<file path="config.mk">
export PLATFORM = ihp-sg13g2
export DESIGN_NAME = pe_array_scheduler
export DESIGN_NICKNAME = d
export VERILOG_FILES = /design/src/rtl/pe_array_scheduler.sv
export SDC_FILE = /design/constraint.sdc
export NUM_CORES = 1
export LEC_CHECK = 0
export ABC_AREA = 1
export BUFFER_PORTS_ARGS = -buffer_cell sg13g2_buf_2
export CAP_MARGIN = 40
export CORE_UTILIZATION = 54
export DETAILED_ROUTE_END_ITERATION = 7
export PLACE_DENSITY_LB_ADDON = 0.25
export SLEW_MARGIN = 20
export SYNTH_ARGS = -nofsm -noshare
export SYNTH_HDL_FRONTEND = slang
export SYNTH_SLANG_ARGS = --single-unit
</file>
<file path="constraint.sdc">
create_clock -name clk -period 3.1 [get_ports clk]
set_clock_uncertainty 0.15 [all_clocks]
set_input_delay 0 -clock clk [delete_from_list [all_inputs] [get_ports clk]]
set_output_delay 0 -clock clk [all_outputs]
set_load 0.03 [all_outputs]
</file>
<file path="src/rtl/pe_array_scheduler.sv">
// pe_array_scheduler: sequences C = A*B over an array of NUM_PE dot-product PEs.
// Walks rows of A and groups of NUM_PE columns of B. Each (row, group) pair
// streams K operand pairs into the PE input FIFOs. It then drains one result
// per active lane into C memory.
module pe_array_scheduler #(
  parameter int NUM_PE = 4,
  parameter int MAX_K  = 16,
  parameter int ADDR_W = 16,
  parameter int DIM_W  = 16
) (
  input  logic                   clk,
  input  logic                   rst,
  input  logic                   start,
  input  logic [DIM_W-1:0]       dim_m,
  input  logic [DIM_W-1:0]       dim_k,
  input  logic [DIM_W-1:0]       dim_n,
  output logic                   busy,
  output logic                   done,
  output logic                   err,
  output logic [ADDR_W-1:0]      a_addr,
  input  logic [31:0]            a_rdata,
  output logic [ADDR_W-1:0]      b_addr,
  input  logic [32*NUM_PE-1:0]   b_rdata,
  output logic                   c_we,
  output logic [ADDR_W-1:0]      c_addr,
  output logic [31:0]            c_wdata,
  output logic [NUM_PE-1:0]      pe_read_in,
  output logic [31:0]            pe_left,
  output logic [32*NUM_PE-1:0]   pe_right,
  output logic [31:0]            pe_length,
  output logic [NUM_PE-1:0]      pe_read_out,
  input  logic [NUM_PE-1:0]      pe_out_empty,
  input  logic [32*NUM_PE-1:0]   pe_output
);

  localparam int FLUSH_LEN = 2 * MAX_K + 8;
  localparam int FC_W      = $clog2(FLUSH_LEN + 1);
  localparam int LANE_W    = (NUM_PE > 1) ? $clog2(NUM_PE) : 1;

  typedef enum logic [2:0] {
    S_FLUSH, S_IDLE, S_FEED, S_WAIT, S_DRAIN, S_NEXT, S_DONE
  } state_t;

  state_t state, state_nx;

  logic [FC_W-1:0]   flush_cnt;
  logic              vld_p1;
  logic [DIM_W-1:0]  m_dim, k_dim, n_dim;
  logic [ADDR_W-1:0] b_stride;
  logic [DIM_W-1:0]  i_cnt, k_cnt;
  logic [DIM_W:0]    col_base;
  logic [ADDR_W-1:0] g_idx;
  logic [ADDR_W-1:0] a_base, c_base;
  logic [LANE_W-1:0] lane;

  logic              dims_bad, last_k, last_row, last_grp, lane_last, all_ready;
  logic [NUM_PE-1:0] act_mask;
  logic [ADDR_W-1:0] k_step, n_step;

  // Number of column groups: ceil(n / NUM_PE), used as the B address stride per k
  function automatic logic [ADDR_W-1:0] groups_of(input logic [DIM_W-1:0] n);
    logic [DIM_W:0] s;
    s = {1'b0, n} + (DIM_W+1)'(NUM_PE - 1);
    return ADDR_W'(s / (DIM_W+1)'(NUM_PE));
  endfunction

  // Decode of dimension legality, loop ends and the active-lane mask of the current group
  always_comb begin
    dims_bad  = (dim_k == '0) || (dim_m == '0) || (dim_n == '0) ||
                (32'(dim_k) > 32'(MAX_K));
    last_k    = (k_cnt == k_dim - DIM_W'(1));
    last_row  = (i_cnt == m_dim - DIM_W'(1));
    last_grp  = (col_base + (DIM_W+1)'(NUM_PE)) >= {1'b0, n_dim};
    lane_last = (lane == LANE_W'(NUM_PE - 1)) ||
                ((col_base + (DIM_W+1)'(lane) + (DIM_W+1)'(1)) >= {1'b0, n_dim});
    k_step    = ADDR_W'(k_dim);
    n_step    = ADDR_W'(n_dim);
    act_mask  = '0;
    for (int p = 0; p < NUM_PE; p++) begin
      act_mask[p] = (col_base + (DIM_W+1)'(p)) < {1'b0, n_dim};
    end
    // Wait for the final push to land before trusting the empty flags
    all_ready = (((~pe_out_empty) & act_mask) == act_mask) && !vld_p1;
  end

  // State register
  always_ff @(posedge clk) begin
    if (rst) state <= S_FLUSH;
    else     state <= state_nx;
  end

  // Next-state logic
  always_comb begin
    state_nx = state;
    unique case (state)
      S_FLUSH: if (flush_cnt == FC_W'(FLUSH_LEN - 1)) state_nx = S_IDLE;
      S_IDLE:  if (start && !dims_bad) state_nx = S_FEED;
      S_FEED:  if (last_k) state_nx = S_WAIT;
      S_WAIT:  if (all_ready) state_nx = S_DRAIN;
      S_DRAIN: if (lane_last) state_nx = S_NEXT;
      S_NEXT:  state_nx = (last_grp && last_row) ? S_DONE : S_FEED;
      S_DONE:  state_nx = S_IDLE;
      default: state_nx = S_FLUSH;
    endcase
  end

  // Control registers: flush timer, push valid, sticky error flag
  always_ff @(posedge clk) begin
    if (rst) begin
      flush_cnt <= '0;
      vld_p1    <= 1'b0;
      err       <= 1'b0;
    end else begin
      flush_cnt <= (state == S_FLUSH) ? flush_cnt + FC_W'(1) : '0;
      vld_p1    <= (state == S_FEED);
      if (state == S_IDLE && start) err <= dims_bad;
    end
  end

  // Address walkers, loop counters and latched dimensions
  always_ff @(posedge clk) begin
    if (rst) begin
      a_addr    <= '0;
      b_addr    <= '0;
      pe_length <= '0;
    end else begin
      unique case (state)
        S_IDLE: if (start && !dims_bad) begin
          m_dim     <= dim_m;
          k_dim     <= dim_k;
          n_dim     <= dim_n;
          b_stride  <= groups_of(dim_n);
          pe_length <= 32'(dim_k);
          i_cnt     <= '0;
          k_cnt     <= '0;
          col_base  <= '0;
          g_idx     <= '0;
          a_base    <= '0;
          c_base    <= '0;
          a_addr    <= '0;
          b_addr    <= '0;
          lane      <= '0;
        end
        S_FEED: begin
          if (last_k) begin
            k_cnt <= '0;
          end else begin
            k_cnt  <= k_cnt + DIM_W'(1);
            a_addr <= a_addr + ADDR_W'(1);
            b_addr <= b_addr + b_stride;
          end
        end
        S_DRAIN: lane <= lane_last ? '0 : lane + LANE_W'(1);
        S_NEXT: begin
          if (last_grp) begin
            col_base <= '0;
            g_idx    <= '0;
            i_cnt    <= i_cnt + DIM_W'(1);
            a_base   <= a_base + k_step;
            c_base   <= c_base + n_step;
            a_addr   <= a_base + k_step;
            b_addr   <= '0;
          end else begin
            col_base <= col_base + (DIM_W+1)'(NUM_PE);
            g_idx    <= g_idx + ADDR_W'(1);
            a_addr   <= a_base;
            b_addr   <= g_idx + ADDR_W'(1);
          end
        end
        default: ;
      endcase
    end
  end

  // Output decode: push stage p1 carries memory read data; drain/flush drive pops
  always_comb begin
    busy        = (state == S_FEED) || (state == S_WAIT) ||
                  (state == S_DRAIN) || (state == S_NEXT);
    done        = (state == S_DONE);
    c_we        = 1'b0;
    c_addr      = '0;
    c_wdata     = '0;
    pe_read_out = '0;
    pe_read_in  = vld_p1 ? act_mask : '0;
    pe_left     = vld_p1 ? a_rdata : '0;
    pe_right    = vld_p1 ? b_rdata : '0;
    if (state == S_DRAIN) begin
      c_we        = 1'b1;
      c_addr      = c_base + ADDR_W'(col_base) + ADDR_W'(lane);
      c_wdata     = pe_output[32*lane +: 32];
      pe_read_out = NUM_PE'(1) << lane;
    end else if (state == S_FLUSH && flush_cnt != '0) begin
      // First flush cycle is quiet so every output reads zero right after reset
      pe_read_out = ~pe_out_empty;
    end
  end

endmodule
</file>
# After elaboration in Yosys (flattened, before gate mapping)
# Cells that the tools add are included.
# W data, S select, Z words.
# word_totals
word_cells	137
register_bits	221
# op_classes
n_reduce_logical	32
n_eq_ne	18
muxes	36
magnitude_cmp	7
bitwise_logic	4
add_sub_neg	20
shifts	2
# ops
op	n
$pmux W16 S2	5
$mux W16	9
$mux W128	1
$shiftx A128 B8 Y32	1
$pmux W16 S3	2
$lt A17 B16 Y1	4
$add A16 B1 Y16 const B	4
$mux W32	2
$add A16 B16 Y16	3
$logic_not A16 Y1	3
$add A17 B1 Y17 const B	2
$add A17 B2 Y17 const B	2
$ge A17 B16 Y1	2
$mux W17	2
$pmux W17 S2	1
$eq A16 B16 Y1	2
$sub A16 B1 Y16 const B	2
$pmux W3 S7	1
$mux W3	6
$add A16 B2 Y17 const B	1
$add A17 B2 Y17	1
$add A17 B3 Y17 const B	1
$add A16 B15 Y16	1
$add A16 B2 Y16	1
other kinds (30)	60

# Depth between registers and ports, before layout
# Gate-level depths: netlist of the first run.
# logic_depth
word_depth	8
depth_mapped	30
depth_no_buf	28

# Least setup slack after synthesis of the first run
# OpenSTA, ideal clock, no wires.
# synth_path
kind	flip-flop to flip-flop
start	register k_dim[1]
end	register b_addr[10]
path_buffers	5
arrival_ns	2.136
path_slack_ns	0.697
setup_ns	0.117
required_ns	2.833
path_stages_with_launch	24
cell_sequence	dfrbpq_1 -> buf_16 -> nor2_2 -> nand3_1 -> buf_4 -> nor2_2 -> nand4_1 -> nor2_2 -> nand3_1 -> nor2_2 -> nand2_2 -> nor2_2 -> xnor2_1 -> xnor2_1 -> nand3_1 -> o21ai_1 -> buf_4 -> a21oi_2 -> buf_8 -> inv_16 -> buf_16 -> a21oi_2 -> a21oi_2 -> nor2_2
# synth_between
elab_chain_len	4
# synth_rtl
item	line_no	rtl
from (decl)	48	logic [DIM_W-1:0] m_dim, k_dim, n_dim;
from (signal assigned)	130	k_dim <= dim_k;
$sub A16 B1 Y16	71	last_k = (k_cnt == k_dim - DIM_W'(1));
$eq A16 B16 Y1	71	
$ne A2 B2 Y1 (no line)	n/a	
$reduce_and A3 Y1 (no line)	n/a	
to (signal assigned)	150	b_addr <= b_addr + b_stride;
to (signal assigned)	167	b_addr <= g_idx + ADDR_W'(1);
to (decl)	22	output logic [ADDR_W-1:0] b_addr,
# No other way between the ends.
# A chain may end at the register's enable or synchronous reset.

# Final worst setup path of the first run
# layout_path
start	register col_base[4]
end	register c_base[2]
# layout_between
elab_chain_len	4
# layout_rtl
item	line_no	rtl
from (decl)	51	logic [DIM_W:0] col_base;
from (signal assigned)	164	col_base <= col_base + (DIM_W+1)'(NUM_PE);
$add A17 B3 Y17	73	last_grp = (col_base + (DIM_W+1)'(NUM_PE)) >= {1'b0, n_dim};
$ge A17 B16 Y1	73	
$ne A2 B2 Y1 (no line)	n/a	
$reduce_and A4 Y1 (no line)	n/a	
to (signal assigned)	160	c_base <= c_base + n_step;
to (decl)	53	logic [ADDR_W-1:0] a_base, c_base;
# No other way between the ends.

==> results.sh, run 1 <==
export IMPL_fp_coreArea_sq_um=55800
export IMPL_r2r_start="col_base[4]$_SDFFCE_PP0P_"
export IMPL_grt_ovfl_total=0
export IMPL_hold_path_cell_count=7
export IMPL_post_drt_wl_per_cell_um=25.8
export IMPL_seq_area_frac_synth_pct=34.9
export IMPL_fin_setup_tns_ps=0
export IMPL_setup_viol=0
export IMPL_synth_top_area_share_pct=34.9
export IMPL_ff2ff_path_depth=25
export IMPL_fmax_mhz=345
export IMPL_maxSlewHeadroom_pct=84.7
export IMPL_holdWs_ps=57.2
export IMPL_first_pass_iters=7
export IMPL_power_leakage_nw=1280
export IMPL_dieArea_sq_um=74900
export IMPL_maxCapViolCount=0
export IMPL_fp_dieH_um=274
export IMPL_synthFlopType="dfrbpq_1"
export IMPL_period_minus_slack_ps=2900
export IMPL_rsz0062_at_grt="no"
export IMPL_synth_common_cells="nand2_1, inv_1, dfrbpq_1"
export IMPL_criticalPathCategory="reg -> reg"
export IMPL_drive_above_1_share_pct=22.7
export IMPL_cts_tree="built"
export IMPL_drt_wl_total_mm=87.4
export IMPL_hp_class="in -> reg"
export IMPL_track_usage_pct=14.5
export IMPL_cts_root_buf="buf_8"
export IMPL_worstSetupStartpointType="register"
export IMPL_yosysWarnings=1
export IMPL_clock_latency_ps=310
export IMPL_ys_ff_latch=219
export IMPL_worst_ep_required_time_ps=3120
export IMPL_synth_area_leader_cell="dfrbpq_1"
export IMPL_min_from="dim_k[13]"
export IMPL_min_to="state[2]$_SDFFE_PP0P_"
export IMPL_clk_path_buf_depth=3
export IMPL_p_per_area_nw_per_um2=287
export IMPL_wl_metal2_mm=44.2
export IMPL_crit_arrival_ps=2920
export IMPL_ir_drop_mv=8.14
export IMPL_post_route_drc_count=0
export IMPL_antenna_left=0
export IMPL_numCtsBuffers=33
export IMPL_vias_per_cell=5.59
export IMPL_tapCellCount=0
export IMPL_hold_viol_final=0
export IMPL_status="completed"
export IMPL_timing_rr_end="c_base[2]$_SDFFCE_PN0P_"
export IMPL_ys_types=43
export IMPL_gp_congestion=0.714
export IMPL_port_buffer_count=610
export IMPL_drv_fanout=0
export IMPL_netlist_instances=2525
export IMPL_dpl_hpwl_mm=74.4
export IMPL_row_count=62
export IMPL_syn_to_final_growth_pct=27.2
export IMPL_cts_num_sinks=219
export IMPL_grt_max_degree=9
export IMPL_start_util_pct=55.2
export IMPL_pin_count=627
export IMPL_synth_most_common_cell="nand2_1"
export IMPL_via_count=19000
export IMPL_ys_top_cells_by_area="dfrbpq_1, nand2_1, inv_1, o21ai_1, nor2_1"
export IMPL_grt_pass1_wl_mm=129
export IMPL_timing_worst_slew_pin_value_ps=384
export IMPL_synth_area_sq_um=30800
export IMPL_r2r_slack_ps=200
export IMPL_htreeDepth=2
export IMPL_first_global_vias=18100
export IMPL_worstSetupEndpointType="register"
export IMPL_path_max_fanout=8
export IMPL_die_x_um=274
export IMPL_antenna_found_initial=1
export IMPL_fin_nets=3734
export IMPL_min_period_over_period_pct=93.5
export IMPL_drt_iter0_markers=1170
export IMPL_wl_metal4_mm=4.54
export IMPL_wl_metal3_mm=36.8
export IMPL_slew_viol_final=0
export IMPL_clk_pin_slew_ps=30
export IMPL_avgSynthCellArea_sq_um=12.2
[cells in the final DEF (no fill, tap or decap), types with 39 or more instances in the layout]
cell type	synthesis	final
tiehi	1	219
buf_2	13	613
dlygate4sd3_1	0	39
inv_1	408	408
nor2_1	218	218
nand2b_1	49	49
nand3_1	87	87
nor2b_1	48	48
a21oi_1	152	152
nor3_1	50	50
a21oi_2	47	47
a22oi_1	84	84
xnor2_1	101	101
dfrbpq_1	219	218
nand2_1	499	499
xor2_1	49	49
buf_1	134	126
o21ai_1	180	180
[how the worst max path moves through the flow]
stage	slack, ps	startpoint	endpoint
after floorplan	700	k_dim[1]$_DFFE_PP_	b_addr[10]$_SDFFE_PP0P_
after global placement	330	col_base[2]$_SDFFCE_PP0P_	i_cnt[6]$_SDFFCE_PN0P_
after detailed placement	150	col_base[2]$_SDFFCE_PP0P_	i_cnt[7]$_SDFFCE_PN0P_
after CTS	110	col_base[2]$_SDFFCE_PP0P_	i_cnt[7]$_SDFFCE_PN0P_
after global routing	9	col_base[8]$_SDFFCE_PP0P_	col_base[5]$_SDFFCE_PP0P_
final	200	col_base[4]$_SDFFCE_PP0P_	c_base[2]$_SDFFCE_PN0P_
[through the flow]
step                power [mW]  util, %  cell area, sq um  setup slack, ps  std cells
floorplan                 7.98        -             32500              697       2758
global placement          8.69     66.3             37000              332       3311
global route              11.8     70.1             39100             9.46       3391
detailed placement        8.85     66.3             37000              155       3311
CTS                       11.2     70.0             39100              113       3384
finish                    11.2     70.1             39100              200       3391
[critical path, cell delays in order, from the launching register on]
cell      delay (ps)
dfrbpq_1         290
inv_4             60
nor2_2           100
nand2b_2          90
nor2_2           120
nand3_1          130
buf_1            140
nor2_1            70
inv_1             70
nand2_1           40
nand2_1           80
inv_1             70
nor2_1            70
nor2_1            80
nand3_1          110
nor4_2           130
a21oi_1          100
nand2_2          110
nor2_1            80
nor2b_2          130
inv_8             50
nor2_2            80
buf_8            110
inv_4             30
buf_1            150
o21ai_1          120
[flip-flops by register name (all words and copies together) (netlist names), 6 cells and up]
register   count
k_dim         16
col_base      15
flush_cnt      6
i_cnt         16
b_addr        16
n_dim         16
g_idx         16
a_base        16
k_cnt         16
a_addr        16
b_stride      15
c_base        16
pe_length     16
m_dim         16
[where the power goes]
group	total [mW]	switching, mW	internal (mW)
registers	4.88	0.378	4.50
clock network	2.30	0.833	1.47
logic	4.05	2.57	1.48
total	11.2	3.78	7.45
[layer usage]
metal	global-route usage [%]	vias to the layer above	share of wire (%)
Metal4	0.601	52	5.2
Metal2	35.3	8655	51
Metal3	22.3	718	42
Metal1	-	9541	-
Metal5	1.07	-	2.1
[cell families (layout without fill, tap and decap cells)]
family,count (synthesis),in the layout,share of synthesized area [%]
multiplexers,9,9,0.531
AO/OA/AOI/OAI,473,473,15.4
buffers and inverters,605,1237,14.0
other,2,236,0.0472
flip-flops,219,219,34.9
AND/OR/NAND/NOR,1067,1067,28.1
XOR/XNOR,150,150,7.07
[final cells by class]
type,count,area [sq um]
repair buffers,781,7170
diodes,1,5.44
clock buffers,34,1430
fillers,2803,16700
inverters,422,2370
tie cells,235,1710
multi-input cells,1699,15700
flip-flops and latches,219,10700
[timing repair]
action                                  CTS  global route
hold buffers                             39             0
hold endpoints to repair                 81             0
setup buffers                             0             6
gates resized for setup                   0             4
endpoints found under the setup margin    0            55
Note: power is estimated with default switching activity, not from simulation.
==> run 2, diff against run 1 <==
--- a/config.mk
+++ b/config.mk
@@ -8,6 +8,7 @@
 export ABC_AREA = 1
 export BUFFER_PORTS_ARGS = -buffer_cell sg13g2_buf_2
 export CAP_MARGIN = 40
+export CORE_ASPECT_RATIO = 0.9
 export CORE_UTILIZATION = 54
 export DETAILED_ROUTE_END_ITERATION = 7
 export PLACE_DENSITY_LB_ADDON = 0.25
==> run 2 against run 1 <==
Die area hardly changed. Fmax rose by 1.8%. Flip-flop and latch count did not move. Final area grew 0.11%. Wire length increased by 3.3%. First-iteration DRC count is 20% higher. Global-route usage increased by 0.28 points. Highest routed layer unchanged.
==> results.sh, run 2 (synthesized netlist as in run 1, its figures left out) <==
export IMPL_first_pass_iters=5
export IMPL_cts_tree="built"
export IMPL_placedCellCount=3316
export IMPL_grt_ovfl_total=0
export IMPL_utilization_pct=70.0
export IMPL_cts_num_sinks=219
export IMPL_post_route_drc_count=0
export IMPL_period_minus_slack_ps=2850
export IMPL_maxCapViolCount=0
export IMPL_post_drt_wl_per_cell_um=26.6
export IMPL_worstSetupStartpointType="register"
export IMPL_fin_ws_ps=251
export IMPL_mostFrequentLayoutCells="buf_2, nand2_1, inv_1"
export IMPL_slew_viol_final=0
export IMPL_wl_metal3_mm=38.9
export IMPL_grt_max_degree=9
export IMPL_die_x_um=287
export IMPL_clock_latency_ps=310
export IMPL_maxSlewHeadroom_pct=83.7
export IMPL_gp_congestion=0.640
export IMPL_fin_nets=3739
export IMPL_track_usage_pct=14.8
export IMPL_ir_drop_mv=8.18
export IMPL_fmax_mhz=351
export IMPL_vias_per_cell=5.64
export IMPL_drt_wl_total_mm=90.3
export IMPL_crit_arrival_ps=2870
export IMPL_antenna_cells=0
export IMPL_hold_viol_final=0
export IMPL_status="completed"
export IMPL_dpl_hpwl_mm=76.9
export IMPL_timing_worst_slew_pin_value_ps=408
export IMPL_clk_pin_slew_ps=30
export IMPL_hp_class="in -> reg"
export IMPL_first_global_vias=18000
export IMPL_worstSetupEndpointType="register"
export IMPL_grt_pass1_wl_mm=130
export IMPL_final_common_cell="buf_2"
export IMPL_p_per_area_nw_per_um2=289
export IMPL_slowest_delay_ps=280
export IMPL_routed_top_layer="Metal5"
export IMPL_syn_to_final_growth_pct=27.3
export IMPL_worst_ep_required_time_ps=3120
export IMPL_path_max_fanout=8
export IMPL_drive_above_1_share_pct=22.7
export IMPL_pre_cts_ws_ps=171
export IMPL_antenna_found_initial=0
export IMPL_power_leakage_nw=1280
export IMPL_setup_viol=0
export IMPL_min_period_over_period_pct=91.9
export IMPL_cts_root_buf="buf_8"
export IMPL_antenna_left=0
export IMPL_tapCellCount=0
export IMPL_row_count=59
export IMPL_drv_fanout=0
export IMPL_drt_iter0_markers=1402
export IMPL_via_count=19100
export IMPL_pin_count=627
export IMPL_dieArea_sq_um=75000
export IMPL_multi_input_area_sq_um=15700
export IMPL_clk_path_buf_depth=3
export IMPL_fin_cells=3395
export IMPL_critPathTopFamily="simple AND/OR/NAND/NOR gates"
export IMPL_criticalPathCategory="reg -> reg"
export IMPL_numCtsBuffers=33
export IMPL_crit_buf_inv=7
export IMPL_wl_metal4_mm=6.50
export IMPL_fill_cells=2833
export IMPL_wl_metal2_mm=44.3
export IMPL_seqCellArea_sq_um=10700
export IMPL_fp_coreArea_sq_um=56000
export IMPL_htreeDepth=2
export IMPL_port_buffer_count=610
export IMPL_fin_setup_tns_ps=0
export IMPL_start_util_pct=55.0
export IMPL_fp_dieH_um=261
export IMPL_crit_path_cell_trace="inv_4 > nor2_2 > nand2b_2 > nor2_2 > nand3_1 > buf_2 > nor3_2 > inv_1 > nand2_1 > inv_1 > nor2_1 > nor2_1 > nand3_1 > nor4_2 > a21oi_1 > nand2_2 > nor2_1 > buf_1 > buf_1 > buf_1 > nand4_1 > o21ai_1"
export IMPL_crit_slowest_cell="dfrbpq_1"
-- run 2: final cells by class --
class	instances	share of cell area [%]
clock buffers	34	3.66
inverters	422	6.05
multi-input cells	1699	40.2
flip-flops and latches	219	27.4
tie cells	235	4.35
repair buffers	786	18.4
-- run 2: through the flow --
stage / cell area (sq um) / total power, mW / hold WS, ps
final: 39200 / 11.3 / 57.9
after global routing: 39200 / 11.9 / 76.7
after CTS: 39100 / 11.2 / 51.9
after detailed placement: 37000 / 8.90 / 24.5
after global placement: 37000 / 8.76 / 25.2
after floorplan: 32500 / 7.98 / -50.6
-- run 2: what timing repair did --
item / CTS / global route
resized for setup: 0 / 3
setup buffers: 0 / 6
hold endpoints to repair: 62 / 0
hold buffers: 39 / 0
endpoints found under the setup margin: 0 / 34
-- run 2: layer usage --
metal	vias up	track usage (%)
Metal1	9563	-
Metal2	8640	36.2
Metal3	913	22.8
Metal4	29	1.18
Metal5	-	0.241
-- run 2: worst reg2reg max path, stage by stage (launching register included) --
cell	delay, ps
dfrbpq_1	280
inv_4	60
nor2_2	100
nand2b_2	100
nor2_2	110
nand3_1	110
buf_2	120
nor3_2	120
inv_1	50
nand2_1	60
inv_1	50
nor2_1	120
nor2_1	80
nand3_1	60
nor4_2	50
a21oi_1	100
nand2_2	80
nor2_1	110
buf_1	200
buf_1	190
buf_1	220
nand4_1	150
o21ai_1	60
-- run 2: power breakdown --
part | total [mW] | switching (mW) | internal [mW]
Sequential | 4.88 | 0.375 | 4.50
Combinational | 4.14 | 2.63 | 1.50
Clock | 2.30 | 0.832 | 1.47
-- run 2: path summary, 6_finish.rpt --
check | from | to | slack (ps) | depth (start not counted)
worst min register to register | flush_cnt[0]$_SDFF_PP0_ | flush_cnt[0]$_SDFF_PP0_ | 120 | 1
worst max-delay path | col_base[4]$_SDFFCE_PP0P_ | col_base[4]$_SDFFCE_PP0P_ | 250 | 22
worst min-delay path | dim_k[14] | b_stride[14]$_DFFE_PP_ | 60 | 6
worst max register to register | col_base[4]$_SDFFCE_PP0P_ | col_base[4]$_SDFFCE_PP0P_ | 250 | 22
==> run 3, diff against run 2 <==
--- a/config.mk
+++ b/config.mk
@@ -11,6 +11,7 @@
 export CORE_ASPECT_RATIO = 0.9
 export CORE_UTILIZATION = 54
 export DETAILED_ROUTE_END_ITERATION = 7
+export HOLD_SLACK_MARGIN = 0.1
 export PLACE_DENSITY_LB_ADDON = 0.25
 export SLEW_MARGIN = 20
 export SYNTH_ARGS = -nofsm -noshare
==> run 3 against run 2 <==
Clock-buffer cell count is the same. Utilization up 4.2 points. Sequential share of layout area decreased by 1.6 points. Register-to-register slack is essentially flat. Die area unchanged. Critical path depth is 2 lower. Worst hold slack better by 40 ps. Wire length up 14%. Via count grew 10%. Clock power is essentially flat. Sequential power barely moved. Setup slack lost 5.7 ps.
==> results.sh, run 3 (synthesized netlist as in run 1, its figures left out) <==
export IMPL_clk_pin_slew_ps=30
export IMPL_timing_worst_slew_pin_value_ps=417
export IMPL_pin_count=627
export IMPL_wl_metal4_mm=12.7
export IMPL_criticalPathCategory="reg -> reg"
export IMPL_track_usage_pct=17.0
export IMPL_post_drt_wl_per_cell_um=29.2
export IMPL_fin_cells=3541
export IMPL_antenna_found_initial=1
export IMPL_tapCellCount=0
export IMPL_drive_above_1_share_pct=21.8
export IMPL_first_global_vias=19500
export IMPL_place_area_sq_um=37000
export IMPL_worstSetupStartpointType="register"
export IMPL_dieArea_sq_um=75000
export IMPL_fin_setup_tns_ps=0
export IMPL_drt_iter0_markers=1969
export IMPL_row_count=59
export IMPL_cts_root_buf="buf_8"
export IMPL_p_per_area_nw_per_um2=277
export IMPL_hold_viol_final=0
export IMPL_drv_fanout=0
export IMPL_hp_class="in -> out"
export IMPL_mostFrequentLayoutCells="buf_2, nand2_1, inv_1"
export IMPL_fp_dieH_um=261
export IMPL_worstSetupEndpointType="register"
export IMPL_ir_drop_mv=8.18
export IMPL_numCtsBuffers=33
export IMPL_path_max_fanout=8
export IMPL_syn_to_final_growth_pct=35.0
export IMPL_routed_top_layer="Metal5"
export IMPL_cts_tree="built"
export IMPL_die_x_um=287
export IMPL_maxCapViolCount=0
export IMPL_power_leakage_nw=1220
export IMPL_grt_pass1_wl_mm=147
export IMPL_maxSlewHeadroom_pct=83.4
export IMPL_fp_coreArea_sq_um=56000
export IMPL_slew_viol_final=0
export IMPL_clk_path_buf_depth=3
export IMPL_setup_viol=0
export IMPL_crit_arrival_ps=2880
export IMPL_pre_cts_ws_ps=171
export IMPL_slowest_delay_ps=280
export IMPL_min_period_over_period_pct=92.1
export IMPL_htreeDepth=2
export IMPL_drt_wl_total_mm=103
export IMPL_start_util_pct=55.0
export IMPL_placedCellCount=3316
export IMPL_clock_latency_ps=310
export IMPL_antenna_left=0
export IMPL_final_common_cell="buf_2"
export IMPL_fill_cells=2514
export IMPL_crit_slowest_cell="dfrbpq_1"
export IMPL_via_count=21100
export IMPL_wl_metal3_mm=42.3
export IMPL_status="completed"
export IMPL_crit_path_cell_trace="inv_4 > nor2_2 > nand2b_2 > nor2_2 > nand3_1 > buf_2 > nor3_2 > xnor2_1 > nor2_1 > nor2_1 > nand3_1 > nor4_2 > a21oi_1 > nand2_2 > buf_1 > inv_1 > buf_1 > nand2b_1 > nand3b_1 > a21oi_1"
export IMPL_first_pass_iters=5
export IMPL_dpl_hpwl_mm=76.9
export IMPL_gp_congestion=0.640
export IMPL_grt_ovfl_total=0
export IMPL_post_route_drc_count=0
export IMPL_worst_ep_required_time_ps=3130
export IMPL_cts_num_sinks=219
export IMPL_vias_per_cell=5.95
export IMPL_port_buffer_count=610
export IMPL_holdWs_ps=97.8
export IMPL_fmax_mhz=350
export IMPL_fin_nets=3884
export IMPL_period_minus_slack_ps=2860
export IMPL_stdcell_area_sq_um=41600
export IMPL_fin_ws_ps=245
export IMPL_wl_metal2_mm=47.6
export IMPL_grt_max_degree=9
run 3: final cells by class:
| type | instances | area [sq um] | share of cell area (%) |
|---|---|---|---|
| Multi-Input combinational cell | 1699 | 15700 | 37.9 |
| Sequential cell | 219 | 10700 | 25.8 |
| Timing Repair Buffer | 931 | 9570 | 23.0 |
| Inverter | 422 | 2370 | 5.71 |
| Tie cell | 235 | 1710 | 4.10 |
| Clock buffer | 34 | 1430 | 3.45 |
| Antenna cell | 1 | 5.44 | 0.0131 |
run 3: metrics by stage:
stage	utilization [%]	power, mW
after CTS	74.0	11.4
after global routing	74.2	12.0
after floorplan	-	7.98
final	74.2	11.5
after global placement	66.1	8.76
after detailed placement	66.1	8.90
run 3: final timing paths:
kind                              start  cells past startpoint                          to  slack, ps
max           col_base[4]$_SDFFCE_PP0P_                     20    a_base[10]$_SDFFCE_PN0P_        240
min                          b_rdata[8]                      4                 pe_right[8]        100
max reg2reg   col_base[4]$_SDFFCE_PP0P_                     20    a_base[10]$_SDFFCE_PN0P_        240
min reg2reg  pe_length[11]$_SDFFE_PP0P_                      1  pe_length[11]$_SDFFE_PP0P_        120
run 3: timing repair:
item | CTS | global route
gates resized for setup | 0 | 3
hold buffers | 183 | 1
setup endpoints to repair | 0 | 34
setup buffers | 0 | 6
hold endpoints to repair | 232 | 1
run 3: per-layer routing:
metal / up-vias / global-route usage [%]
Metal5: - / 0.223
Metal4: 99 / 3.63
Metal2: 9560 / 41.3
Metal3: 1542 / 24.7
Metal1: 9863 / -
run 3: critical path, delay by kind of cell (launching register included):
kind                      cells  cell delay [ps]
buffers and inverters         5              670
AOI/OAI and AO/OA             2              210
DFF                           1              280
and+or+nand+nor              12             1230
xor gates and xnor gates      1              180
run 3: where the power goes:
part / total (mW) / internal (mW) / switching (mW)
Combinational: 4.34 / 1.60 / 2.74
Clock: 2.30 / 1.47 / 0.833
Sequential: 4.88 / 4.50 / 0.376
